This design was run with a modified .lib file in place of the original IHP SG13G2 PDK's. Gate delays, capacitances and power were changed (see the excerpt below), so these are not the results of the original IHP SG13G2. The PDK's .lef, .gds and wire RC files are unchanged.

**src/rtl/seq_detector_param.sv**
```systemverilog
// seq_detector_param: parameterised serial pattern detector (Moore).
// Progress state Sk records how many leading pattern bits are matched by the
// most recent consumed bits; B is high while the full pattern is matched.
// Optional feature: define SEQ_DETECTOR_MATCH_COUNT_EN to add the saturating
// match_count output and its counter; without it clr clears state only.
module seq_detector_param #(
    parameter int               PAT_W   = 3,
    parameter logic [PAT_W-1:0] PATTERN = 3'b101,
    parameter int               CNT_W   = 8
) (
    input  logic             clk,
    input  logic             rst,
    input  logic             clr,
    input  logic             in_valid,
    input  logic             A,
    input  logic             overlap,
    output logic             B
`ifdef SEQ_DETECTOR_MATCH_COUNT_EN
    ,
    output logic [CNT_W-1:0] match_count
`endif
);

    localparam int ST_W = $clog2(PAT_W + 1);

    // Only idle and full-match are named; intermediate progress states are
    // the plain integers 1..PAT_W-1 carried in the same encoding.
    typedef enum logic [ST_W-1:0] {
        S_IDLE = ST_W'(0),
        S_FULL = ST_W'(PAT_W)
    } state_t;

    state_t state_q, state_d;
    int     kCur;
    int     kEff;
    int     kNext;

    // Length of the longest pattern prefix that ends the string formed by the
    // first k pattern bits followed by b. The exact-advance case (k+1 bits all
    // matching) falls out of the same search, as does the overlap restart.
    function automatic int longestBorder(input int k, input logic b);
        logic [31:0] pat;
        logic [31:0] hist;
        logic [31:0] mask;
        logic [31:0] pre;
        int          best;
        pat  = 32'(PATTERN);
        hist = ((pat >> (PAT_W - k)) << 1) | 32'(b);
        best = 0;
        for (int len = 1; len <= PAT_W; len++) begin
            if (len <= k + 1) begin
                mask = (32'd1 << len) - 32'd1;
                pre  = pat >> (PAT_W - len);
                if ((hist & mask) == pre) begin
                    best = len;
                end
            end
        end
        return best;
    endfunction

    // Next progress state: clear wins, illegal encodings recover, idle holds.
    always_comb begin
        state_d = state_q;
        kCur    = int'(state_q);
        kEff    = kCur;
        kNext   = kCur;
        if (clr) begin
            state_d = S_IDLE;
        end else if (kCur > PAT_W) begin
            state_d = S_IDLE;
        end else if (in_valid) begin
            if (kCur == PAT_W && !overlap) begin
                kEff = 0;
            end
            kNext   = longestBorder(kEff, A);
            state_d = state_t'(ST_W'(kNext));
        end
    end

    // Progress state register.
    always_ff @(posedge clk or posedge rst) begin
        if (rst) begin
            state_q <= S_IDLE;
        end else begin
            state_q <= state_d;
        end
    end

    assign B = (state_q == S_FULL);

`ifdef SEQ_DETECTOR_MATCH_COUNT_EN
    logic [CNT_W-1:0] count_q, count_d;

    // Count every consumed bit that lands in the full-match state, saturating.
    always_comb begin
        count_d = count_q;
        if (clr) begin
            count_d = '0;
        end else if (in_valid && kCur <= PAT_W && state_d == S_FULL && count_q != '1) begin
            count_d = count_q + CNT_W'(1);
        end
    end

    // Match counter register.
    always_ff @(posedge clk or posedge rst) begin
        if (rst) begin
            count_q <= '0;
        end else begin
            count_q <= count_d;
        end
    end

    assign match_count = count_q;
`endif

endmodule

```
**config.mk**
```make
export PLATFORM = ihp-sg13g2
export DESIGN_NAME = seq_detector_param
export DESIGN_NICKNAME = d
export VERILOG_FILES = /design/src/rtl/seq_detector_param.sv
export SDC_FILE = /design/constraint.sdc
export NUM_CORES = 1
export LEC_CHECK = 0
export BUFFER_PORTS_ARGS = -buffer_cell sg13g2_buf_2
export CAP_MARGIN = 30
export CORE_AREA = 18 18 81 84
export DETAILED_ROUTE_END_ITERATION = 10
export DIE_AREA = 0 0 99 102
export LIB_FILES = /design/modified/sg13g2_stdcell_typ_1p20V_25C.lib
export PLACE_DENSITY = 0.3
export SYNTH_ARGS = -nofsm -noshare
export SYNTH_HDL_FRONTEND = slang
export SYNTH_SLANG_ARGS = --single-unit
```
**constraint.sdc**
```tcl
create_clock -name clk -period 1.34 [get_ports clk]
set_input_delay 0.201 -clock clk [delete_from_list [all_inputs] [get_ports clk]]
set_output_delay 0.201 -clock clk [all_outputs]
set_load 0.02 [all_outputs]
```
**ihp-sg13g2_excerpts/config.mk**
```make
# Some lines of ihp-sg13g2/config.mk
# The design's config.mk overrides what is set with ?=.
export DONT_USE_CELLS += \
sg13g2_lgcp_1 \
sg13g2_sighold \
sg13g2_slgcp_1 \
sg13g2_dfrbp_2
export MIN_ROUTING_LAYER    ?= Metal2
export MAX_ROUTING_LAYER    ?= Metal5
```
**ihp-sg13g2_excerpts/tech.lef**
```lef
# Some lines of ihp-sg13g2/lef/sg13g2_tech.lef
LAYER Metal2
  TYPE ROUTING ;
  DIRECTION VERTICAL ;
  PITCH 0.48 ;
  WIDTH 0.20 ;
END Metal2
LAYER Metal3
  TYPE ROUTING ;
  DIRECTION HORIZONTAL ;
  PITCH 0.42 ;
  WIDTH 0.20 ;
END Metal3
LAYER Metal4
  TYPE ROUTING ;
  DIRECTION VERTICAL ;
  PITCH 0.48 ;
  WIDTH 0.20 ;
END Metal4
LAYER Metal5
  TYPE ROUTING ;
  DIRECTION HORIZONTAL ;
  PITCH 0.42 ;
  WIDTH 0.20 ;
END Metal5
# Some lines of ihp-sg13g2/lef/sg13g2_stdcell.lef
SITE CoreSite
  CLASS CORE ;
  SIZE 0.48 BY 3.78 ;
END CoreSite
```
**ihp-sg13g2_excerpts/setRC.tcl**
```tcl
# Some lines of ihp-sg13g2/setRC.tcl
# kohm/um and pF/um, for estimates until the routed wires are extracted.
set_layer_rc -layer Metal2 -resistance 2.53519E-03 -capacitance 1.69121E-04
set_layer_rc -layer Metal3 -resistance 1.54329E-03 -capacitance 1.82832E-04
set_layer_rc -layer Metal4 -resistance 6.31424E-04 -capacitance 1.66454E-04
set_layer_rc -layer Metal5 -resistance 6.84051E-04 -capacitance 8.57431E-05
set_wire_rc -signal -resistance 2.07259E-03 -capacitance 1.73072E-04
set_wire_rc -clock -resistance 2.48603E-03 -capacitance 1.44812E-04
```
**ihp-sg13g2_excerpts/modified/cells.lib**
```liberty
/* Modified .lib (not the original IHP SG13G2 values) */
/* Excerpt of the modified library that the flow read. Cells: for some kinds of gate, the type with
   the most instances after synthesis of run 1. Some cells of the worst setup path after synthesis
   of run 1 are included. Some of that path's arcs have their delay table, with only the index
   points near the path's slews and loads. Where several tables fit an arc's edges, the slowest sets
   its delay; tables that set no delay on this path are left out. Further tables are examples, with
   their first few index points only. Everything else is left out. */
/* /design/modified/sg13g2_stdcell_typ_1p20V_25C.lib (modified) */
library (sg13g2_stdcell_typ_1p20V_25C) {
  delay_model : table_lookup;
  capacitive_load_unit (1,pf);
  leakage_power_unit : "1pW";
  time_unit : "1ns";
  voltage_unit : "1V";
  nom_voltage : 1.2;
  power_lut_template (POWER_7x7ds1) {
    variable_1 : input_transition_time;
    variable_2 : total_output_net_capacitance;
  }
  lu_table_template (TIMING_DELAY_7x7ds1) {
    variable_1 : input_net_transition;
    variable_2 : total_output_net_capacitance;
  }
  power_lut_template (passive_POWER_7x1ds1) {
    variable_1 : input_transition_time;
  }
  cell (sg13g2_a21oi_1) {
    area : 9.072;
    cell_leakage_power : 46.9356;
    pin (Y) {
      direction : "output";
      function : "!((A1*A2)+B1)";
      timing () {
        related_pin : "A1";
        timing_sense : negative_unate;
        timing_type : combinational;
        cell_rise (TIMING_DELAY_7x7ds1) {
          index_1 ("0.0186, 0.0966");
          index_2 ("0.001, 0.0234");
          values ( \
            "0.0426883, 0.16262", \
            "0.0661095, 0.192157" \
          );
        }
      }
      internal_power () {
        related_pin : "B1";
        rise_power (POWER_7x7ds1) {
          index_1 ("0.0186, 0.0966, 0.174");
          index_2 ("0.001, 0.0234");
          values ( \
            "0.00196225, 0.00235377", \
            "0.00191024, 0.00213601", \
            "0.00204499, 0.00206903" \
          );
        }
      }
    }
    pin (A1) {
      direction : "input";
      capacitance : 0.00280295;
    }
    pin (A2) {
      direction : "input";
      capacitance : 0.00283603;
    }
    pin (B1) {
      direction : "input";
      capacitance : 0.00267681;
    }
  }
  cell (sg13g2_and2_1) {
    area : 9.072;
    cell_leakage_power : 81.1899;
    pin (X) {
      direction : "output";
      function : "(A*B)";
      timing () {
        related_pin : "A";
        timing_sense : positive_unate;
        timing_type : combinational;
        cell_rise (TIMING_DELAY_7x7ds1) {
          index_1 ("0.0186, 0.0966, 0.174");
          index_2 ("0.001, 0.0234");
          values ( \
            "0.053038, 0.108066", \
            "0.0787898, 0.134596", \
            "0.0956888, 0.152156" \
          );
        }
      }
    }
    pin (A) {
      direction : "input";
      capacitance : 0.00221203;
    }
    pin (B) {
      direction : "input";
      capacitance : 0.00220642;
    }
  }
  cell (sg13g2_dfrbpq_1) {
    area : 48.9888;
    cell_leakage_power : 301.204;
    pin (Q) {
      direction : "output";
      function : "IQ";
      timing () {
        related_pin : "CLK";
        timing_sense : non_unate;
        timing_type : rising_edge;
        cell_fall (TIMING_DELAY_7x7ds1) {
          index_1 ("0.0186, 0.0966");
          index_2 ("0.001, 0.0234, 0.039");
          values ( \
            "0.137314, 0.186115, 0.216921", \
            "0.170786, 0.219699, 0.250627" \
          );
        }
      }
    }
    pin (CLK) {
      direction : "input";
      capacitance : 0.00290816;
      internal_power () {
        rise_power (passive_POWER_7x1ds1) {
          index_1 ("0.0186, 0.0966, 0.174");
          values ( \
            "0.00983165, 0.00948784, 0.00951134" \
          );
        }
      }
    }
    pin (D) {
      direction : "input";
      capacitance : 0.0014906;
    }
    pin (RESET_B) {
      direction : "input";
      capacitance : 0.00534099;
    }
    ff (IQ,IQN) {
      clear : "RESET_B'";
      clocked_on : "CLK";
      next_state : "D";
    }
  }
  cell (sg13g2_inv_1) {
    area : 5.4432;
    cell_leakage_power : 40.322;
    pin (Y) {
      direction : "output";
      function : "!(A)";
      timing () {
        related_pin : "A";
        timing_sense : negative_unate;
        timing_type : combinational;
        cell_rise (TIMING_DELAY_7x7ds1) {
          index_1 ("0.0186, 0.0966");
          index_2 ("0.001, 0.0234, 0.039");
          values ( \
            "0.0242663, 0.100178, 0.151202", \
            "0.0470034, 0.150307, 0.203364" \
          );
        }
      }
    }
    pin (A) {
      direction : "input";
      capacitance : 0.00306817;
    }
  }
  cell (sg13g2_mux2_1) {
    area : 18.144;
    cell_leakage_power : 157.657;
    pin (X) {
      direction : "output";
      function : "(!S*A0)+(S*A1)";
      timing () {
        related_pin : "S";
        timing_sense : negative_unate;
        timing_type : combinational;
        when : "(A0 * !A1)";
        cell_rise (TIMING_DELAY_7x7ds1) {
          index_1 ("0.0186, 0.0966");
          index_2 ("0.001, 0.0234");
          values ( \
            "0.146764, 0.234701", \
            "0.189056, 0.277125" \
          );
        }
      }
      internal_power () {
        related_pin : "S";
        rise_power (POWER_7x7ds1) {
          index_1 ("0.0186, 0.0966");
          index_2 ("0.001, 0.0234");
          values ( \
            "0.00753372, 0.00784962", \
            "0.00745791, 0.00775779" \
          );
        }
      }
    }
    pin (A0) {
      direction : "input";
      capacitance : 0.00258591;
    }
    pin (A1) {
      direction : "input";
      capacitance : 0.00268269;
    }
    pin (S) {
      direction : "input";
      capacitance : 0.00469679;
    }
  }
  cell (sg13g2_nand2_1) {
    area : 7.2576;
    cell_leakage_power : 37.373;
    pin (Y) {
      direction : "output";
      function : "!(A*B)";
    }
    pin (A) {
      direction : "input";
      capacitance : 0.00259734;
    }
    pin (B) {
      direction : "input";
      capacitance : 0.00268031;
    }
  }
  cell (sg13g2_nand3b_1) {
    area : 12.7008;
    pin (Y) {
      direction : "output";
      function : "!(!A_N*B*C)";
      timing () {
        related_pin : "B";
        timing_sense : negative_unate;
        timing_type : combinational;
        cell_fall (TIMING_DELAY_7x7ds1) {
          index_1 ("0.0186, 0.0966, 0.174");
          index_2 ("0.001, 0.0234, 0.039");
          values ( \
            "0.0573561, 0.196268, 0.29146", \
            "0.0826485, 0.230458, 0.326122", \
            "0.0999762, 0.262181, 0.359608" \
          );
        }
      }
    }
    pin (A_N) {
      direction : "input";
      capacitance : 0.0020003;
    }
    pin (B) {
      direction : "input";
      capacitance : 0.00267578;
    }
    pin (C) {
      direction : "input";
      capacitance : 0.00269086;
    }
  }
  cell (sg13g2_nor2b_1) {
    area : 9.072;
    cell_leakage_power : 67.7342;
    pin (Y) {
      direction : "output";
      function : "!(A+!B_N)";
      timing () {
        related_pin : "A";
        timing_sense : negative_unate;
        timing_type : combinational;
        cell_rise (TIMING_DELAY_7x7ds1) {
          index_1 ("0.0186, 0.0966, 0.174");
          index_2 ("0.001, 0.0234");
          values ( \
            "0.0423864, 0.201706", \
            "0.0699049, 0.244032", \
            "0.0847396, 0.284162" \
          );
        }
      }
    }
    pin (A) {
      direction : "input";
      capacitance : 0.00245572;
    }
    pin (B_N) {
      direction : "input";
      capacitance : 0.00190338;
    }
  }
  cell (sg13g2_o21ai_1) {
    area : 9.072;
    cell_leakage_power : 64.5864;
    pin (Y) {
      direction : "output";
      function : "!((A1+A2)*B1)";
      timing () {
        related_pin : "A1";
        timing_sense : negative_unate;
        timing_type : combinational;
        cell_rise (TIMING_DELAY_7x7ds1) {
          index_1 ("0.0186, 0.0966");
          index_2 ("0.001, 0.0234");
          values ( \
            "0.0641678, 0.214682", \
            "0.0915344, 0.245791" \
          );
        }
      }
    }
    pin (A1) {
      direction : "input";
      capacitance : 0.0028321;
    }
    pin (A2) {
      direction : "input";
      capacitance : 0.0028061;
    }
    pin (B1) {
      direction : "input";
      capacitance : 0.00269609;
    }
  }
}
```
Results with the modified .lib:
* Use of the excerpt's cells after synthesis of run 1 *
instances and area
  cell type  count  area of all instances (um^2)
  dfrbpq_1   2      98.0
  a21oi_1    2      18.1
  nand2_1    2      14.5
  inv_1      2      10.9
  mux2_1     1      18.1
  nand3b_1   1      12.7
  and2_1     1      9.1
  nor2b_1    1      9.1
  o21ai_1    1      9.1
  total      13     199.6

* Worst setup path after synthesis of run 1, arc by arc *
No wires, ideal clock.

launch
  path kind = reg-to-reg
  launch clock arrival = 0.0000 ns

arcs
  cell type  arc       edges         input slew (ns)  fanout  load (pF)  arc delay (ns)
  dfrbpq_1   CLK -> Q  rise -> fall  0.0000           3       0.0095     0.1478
  mux2_1     S -> X    fall -> rise  0.0346           1       0.0028     0.1624
  nand3b_1   B -> Y    rise -> fall  0.0384           1       0.0028     0.0753
  a21oi_1    A1 -> Y   fall -> rise  0.0543           1       0.0015     0.0560

end of the path
  data arrival time = 0.4415 ns
  required time = 1.2320 ns
  path slack = 0.7905 ns

Results with the modified .lib:
==> results.json, run 1 <==
{
  "ctsLongestPathBuffers": 2,
  "drt_iter0_drc": 14,
  "clkSlewWorstSetupHoldPaths_ns": 0.02,
  "pin_count": 7,
  "grt_max_degree": 5,
  "clk_latency_ns": 0.11,
  "worstMarginPinSlew_ns": 0.0735,
  "synth_seq_area_share": 0.491,
  "first_pass_iters": 2,
  "syn_avg_cell_area_sq_um": 15.4,
  "largest-register": "state_q",
  "drv_fanout": 0,
  "end_kind": "output port",
  "largest_reg_flops": 2,
  "antenna_found_initial": 0,
  "syn_to_final_growth_pct": 40.9,
  "synth_comb_area_leader": "simple AND/OR/NAND/NOR gates",
  "outcome": "complete, no violations",
  "reg2regPathDepth": 3,
  "antenna_left": 0,
  "die_h_um": 102,
  "whs_path_depth": 2,
  "timing_hold_violations_final": 0,
  "numClockSinks": 2,
  "cts_resized": 0,
  "wl_per_cell_um": 25.0,
  "drive_gt1_frac": 0.409,
  "drc": 0,
  "final_area_sq_um": 281,
  "synthXorXnorAreaFrac": 0,
  "placementRows": 17,
  "n_fill_cell": 316,
  "timing.final.crit_share": 0.483,
  "cts_root_buf": "buf_2",
  "fp.dieW_um": 99,
  "yosysTopAreaCellShare": 0.491,
  "num_vias": 107,
  "drv_cap": 0,
  "place_hpwl_um": 459,
  "start_util": 0.0498,
  "max_freq_mhz": 1550,
  "setup_viol": 0,
  "synth_common_cells": "a21oi_1 (2), dfrbpq_1 (2), inv_1 (2), nand2_1 (2)",
  "tns_ns": 0,
  "cts_setup_buffers": 0,
  "drt_wl_total_um": 549,
  "synth_seq_cells": 2,
  "powerDensity_mw_per_mm2": 561,
  "gp_congestion": 0.445,
  "synth_cell_types": 9,
  "startpoint_type": "register",
  "critPathArrivalTime_ns": 0.45,
  "grt_overflow_total": 0,
  "crit_fanout": 4,
  "yosys.area_share.simple": 0.227,
  "cts_tree": "done",
  "final_nets": 30,
  "finClkSkew_ns": 0.00190,
  "peakVddDrop_mv": 1.27,
  "dpl_cell_area_sq_um": 254,
  "io_buffers": 6,
  "layout_min_cycle_time_ns": 0.647,
  "ys_warn_count": 1,
  "synth_compound_area_frac": 0.136,
  "die-area_sq_mm": 0.0101,
  "vias_per_cell": 4.86,
  "grt_use_total": 0.0101,
  "htreeDepth": 1,
  "synth.net_count": 19,
  "diodes": 0,
  "cts_made_buffers": 3,
  "netlist_area_sq_um": 200,
  "tap_cells": 0,
  "syn-instance-count": 13,
  "grt_pass1_vias": 131,
  "finalMaxSlewViolations": 0,
  "cts_hold_buf": 0,
  "synth.largest_area_cell": "dfrbpq_1",
  "p_leak_nw": 119,
  "synth.area.mux_share": 0.0909,
  "worstHoldPathType": "in2reg",
  "path_class": "reg2out",
  "largest_registers": "state_q: 2 flops",
  "core_sq_mm": 0.00401,
  "grt_pass1_wl_um": 856,
  "max_slew_margin": 0.971,
  "rsz0062_at_grt": "false",
  "ys.flop_type": "dfrbpq_1",
  "critPathRequiredTime_ns": 1.14,
  "synth.area.top_cells": "dfrbpq_1 (49%), a21oi_1 (9.1%), mux2_1 (9.1%)"
}
-- power breakdown --
part	total, mW	switching [mW]	internal, mW
logic	0.0117	0.00462	0.00713
clock network	0.0706	0.0227	0.0478
registers	0.0755	0.00112	0.0744
-- per-layer routing --
layer   wire, um  part of all wire  track usage  vias to the layer above
Metal1         -                 -            -                       63
Metal2       348              0.63       0.0296                       44
Metal3       200              0.36       0.0126                        0
Metal4         0                 0            0                        0
Metal5         0                 0            0                        -
-- cells in the final DEF (no fill, tap or decap) --
cell and instances:
nor2b_1 1, o21ai_1 1, inv_1 2, dfrbpq_1 2, a21oi_1 2, mux2_1 1
nand2_1 2, and2_1 1, nand3b_1 1, buf_2 9
-- worst paths after layout --
kind	slack, ns	start	endpoint
worst max-delay path	0.69	state_q[0]$_DFFE_PP0P_	B
worst min-delay path	0.19	clr	state_q[0]$_DFFE_PP0P_
worst max register to register	0.73	state_q[1]$_DFFE_PP0P_	state_q[1]$_DFFE_PP0P_
worst min register to register	0.29	state_q[0]$_DFFE_PP0P_	state_q[0]$_DFFE_PP0P_
max in group asynchronous	1.02	rst	state_q[1]$_DFFE_PP0P_
min in group asynchronous	0.30	rst	state_q[0]$_DFFE_PP0P_
-- critical path, stage by stage, from the launching register on --
cell and delay [ns]:
dfrbpq_1 0.18, and2_1 0.08, buf_2 0.08
-- kinds of logic (layout without fill, tap and decap cells) --
logic type	Yosys count	in the layout
DFF	2	2
muxes	1	1
buffers and inverters	2	11
and+or+nand+nor	5	5
AOI/OAI and AO/OA	3	3
-- stage by stage --
stage          power, mW  hold WS (ns)  worst slack [ns]  instances    util
2_1_floorplan     0.0806         0.248             0.790         13       -
3_3_place_gp      0.0880         0.293             0.696         19  0.0633
3_5_place_dp      0.0880         0.289             0.689         19  0.0633
4_1_cts            0.160         0.197             0.686         22  0.0701
5_1_grt            0.166         0.195             0.653         22  0.0701
6_report           0.158         0.195             0.693         22  0.0701
-- cell type report --
cell class                 instances  area (sq um)  share of cell area
timing repair buffer               6          54.4               0.194
clock buffer                       3          27.2              0.0968
sequential                         2          98.0               0.348
multi-input combinational          9          90.7               0.323
inverter                           2          10.9              0.0387
Note: power is estimated with default switching activity, not from simulation.
==> run 2: changes to the inputs <==
- clock period: 1.34 -> 0.8 ns (I/O delays scaled with it)
Results with the modified .lib:
==> results.json, run 2 (synthesis gave the netlist of run 1 again) <==
{
  "power.internal_mw": 0.217,
  "total_power_mw": 0.265,
  "cts_setup_buffers": 0,
  "clk_latency_ns": 0.11,
  "outcome": "complete, no violations",
  "max_slew_margin": 0.970,
  "grt_overflow_total": 0,
  "cts_resized": 0,
  "syn_to_final_growth_pct": 40.9,
  "pwr-share-comb": 0.074,
  "io_buffers": 6,
  "antenna_found_initial": 0,
  "timing.final.crit_share": 0.741,
  "fp.dieW_um": 99,
  "worstHoldPathType": "in2reg",
  "ctsLongestPathBuffers": 2,
  "core_sq_mm": 0.00401,
  "worst-path-buf-inv": 0,
  "finalMaxSlewViolations": 0,
  "cts_tree": "done",
  "largest_reg_flops": 2,
  "worstReg2RegEnd": "state_q[1]$_DFFE_PP0P_",
  "drv_cap": 0,
  "htreeDepth": 1,
  "gp_congestion": 0.452,
  "worstMarginPinSlew_ns": 0.0759,
  "grt_pass1_vias": 125,
  "path_class": "reg2reg",
  "setup_viol": 0,
  "pin_count": 7,
  "timing_hold_violations_final": 0,
  "n_fill_cell": 317,
  "layout_common_cells": "buf_2 (9), inv_1 (2), a21oi_1 (2), nand2_1 (2), dfrbpq_1 (2)",
  "r2r_start": "state_q[1]$_DFFE_PP0P_",
  "start_util": 0.0498,
  "slowest_stage": "mux2_1",
  "startpoint_type": "register",
  "layout_min_cycle_time_ns": 0.593,
  "grt_max_degree": 5,
  "reg2regPathDepth": 3,
  "critPathRequiredTime_ns": 0.80,
  "cts_root_buf": "buf_2",
  "largest_registers": "state_q: 2 flops",
  "antenna_left": 0,
  "powerDensity_mw_per_mm2": 943,
  "end_kind": "register",
  "crit_fanout": 3,
  "r2r_slack_ns": 0.21,
  "p_leak_nw": 118,
  "crit_family": "multiplexers",
  "drv_fanout": 0,
  "diodes": 0,
  "tns_ns": 0,
  "final_nets": 30,
  "p_sw_frac": 0.183,
  "startpoint": "state_q[1]$_DFFE_PP0P_",
  "die-area_sq_mm": 0.0101,
  "tap_cells": 0,
  "finClkSkew_ns": 0.000269,
  "rsz0062_at_grt": "false",
  "crit_path_cell_trace": "mux2_1 -> nand3b_1 -> a21oi_1",
  "drt_iter0_drc": 3,
  "drc": 0,
  "vias_per_cell": 4.82,
  "placementRows": 17,
  "clkSlewWorstSetupHoldPaths_ns": 0.02,
  "first_pass_iters": 2,
  "power.switching_mw": 0.0484,
  "drt_wl_total_um": 542,
  "largest-register": "state_q",
  "cp-endpoint": "state_q[1]$_DFFE_PP0P_",
  "max_freq_mhz": 1690,
  "numClockSinks": 2,
  "layout_commonest_cell": "buf_2",
  "cts_hold_buf": 0,
  "drive_gt1_frac": 0.409,
  "cts_made_buffers": 3,
  "cp.depth": 3,
  "pwr-share-clk": 0.449,
  "seqPwrFrac": 0.477,
  "die_h_um": 102,
  "peakVddDrop_mv": 3.12,
  "grt_pass1_wl_um": 777,
  "wl_per_cell_um": 24.6,
  "grt_use_total": 0.00949,
  "num_vias": 106,
  "critPathArrivalTime_ns": 0.60,
  "crit_path_max_incr_delay_ns": 0.17
}
==> run 2: cell counts in the layout (fill, tap and decap cells not counted) <==
Identical to the previous run, type by type.
==> run 2: area by class of cell <==
| cell class | count | area [sq um] | area share |
|---|---|---|---|
| multi-input combinational | 9 | 90.7 | 0.323 |
| sequential | 2 | 98.0 | 0.348 |
| clock buffer | 3 | 27.2 | 0.0968 |
| timing repair buffer | 6 | 54.4 | 0.194 |
| inverter | 2 | 10.9 | 0.0387 |
==> run 2: metrics by stage <==
stage | area (sq um) | cells | hold WS [ns] | utilization | setup slack (ns)
global placement | 254 | 19 | 0.233 | 0.0633 | 0.205
finish | 281 | 22 | 0.114 | 0.0701 | 0.207
CTS | 281 | 22 | 0.118 | 0.0701 | 0.198
detailed placement | 254 | 19 | 0.236 | 0.0633 | 0.209
global route | 281 | 22 | 0.111 | 0.0701 | 0.172
floorplan | 200 | 13 | 0.167 | - | 0.250
==> run 2: how the worst min path moves through the flow <==
stage,from,to,cells past startpoint
global route,clr,state_q[1]$_DFFE_PP0P_,2
CTS,clr,state_q[1]$_DFFE_PP0P_,2
finish,clr,state_q[1]$_DFFE_PP0P_,2
global placement,clr,state_q[1]$_DFFE_PP0P_,2
floorplan,clr,state_q[0]$_DFFE_PP0P_,1
detailed placement,clr,state_q[1]$_DFFE_PP0P_,2
==> run 2: power by group through the flow <==
stage	Clock, mW	Sequential, mW	Combinational [mW]
final	0.119	0.126	0.0197
after global routing	0.137	0.127	0.0216
after CTS	0.122	0.127	0.0202
after detailed placement	0	0.127	0.0201
after global placement	0	0.127	0.0204
after floorplan	0	0.127	0.00826
==> run 2: worst register-to-register path: stages (launching register included) <==
cell	delay, ns
dfrbpq_1	0.16
mux2_1	0.17
nand3b_1	0.08
a21oi_1	0.07
==> run 2: layer usage <==
layer | GRT usage | vias to the layer above | wire [um]
Metal1 | - | 62 | -
Metal2 | 0.0320 | 42 | 348
Metal3 | 0.00855 | 2 | 190
Metal4 | 0 | 0 | 3
Metal5 | 0 | - | 0
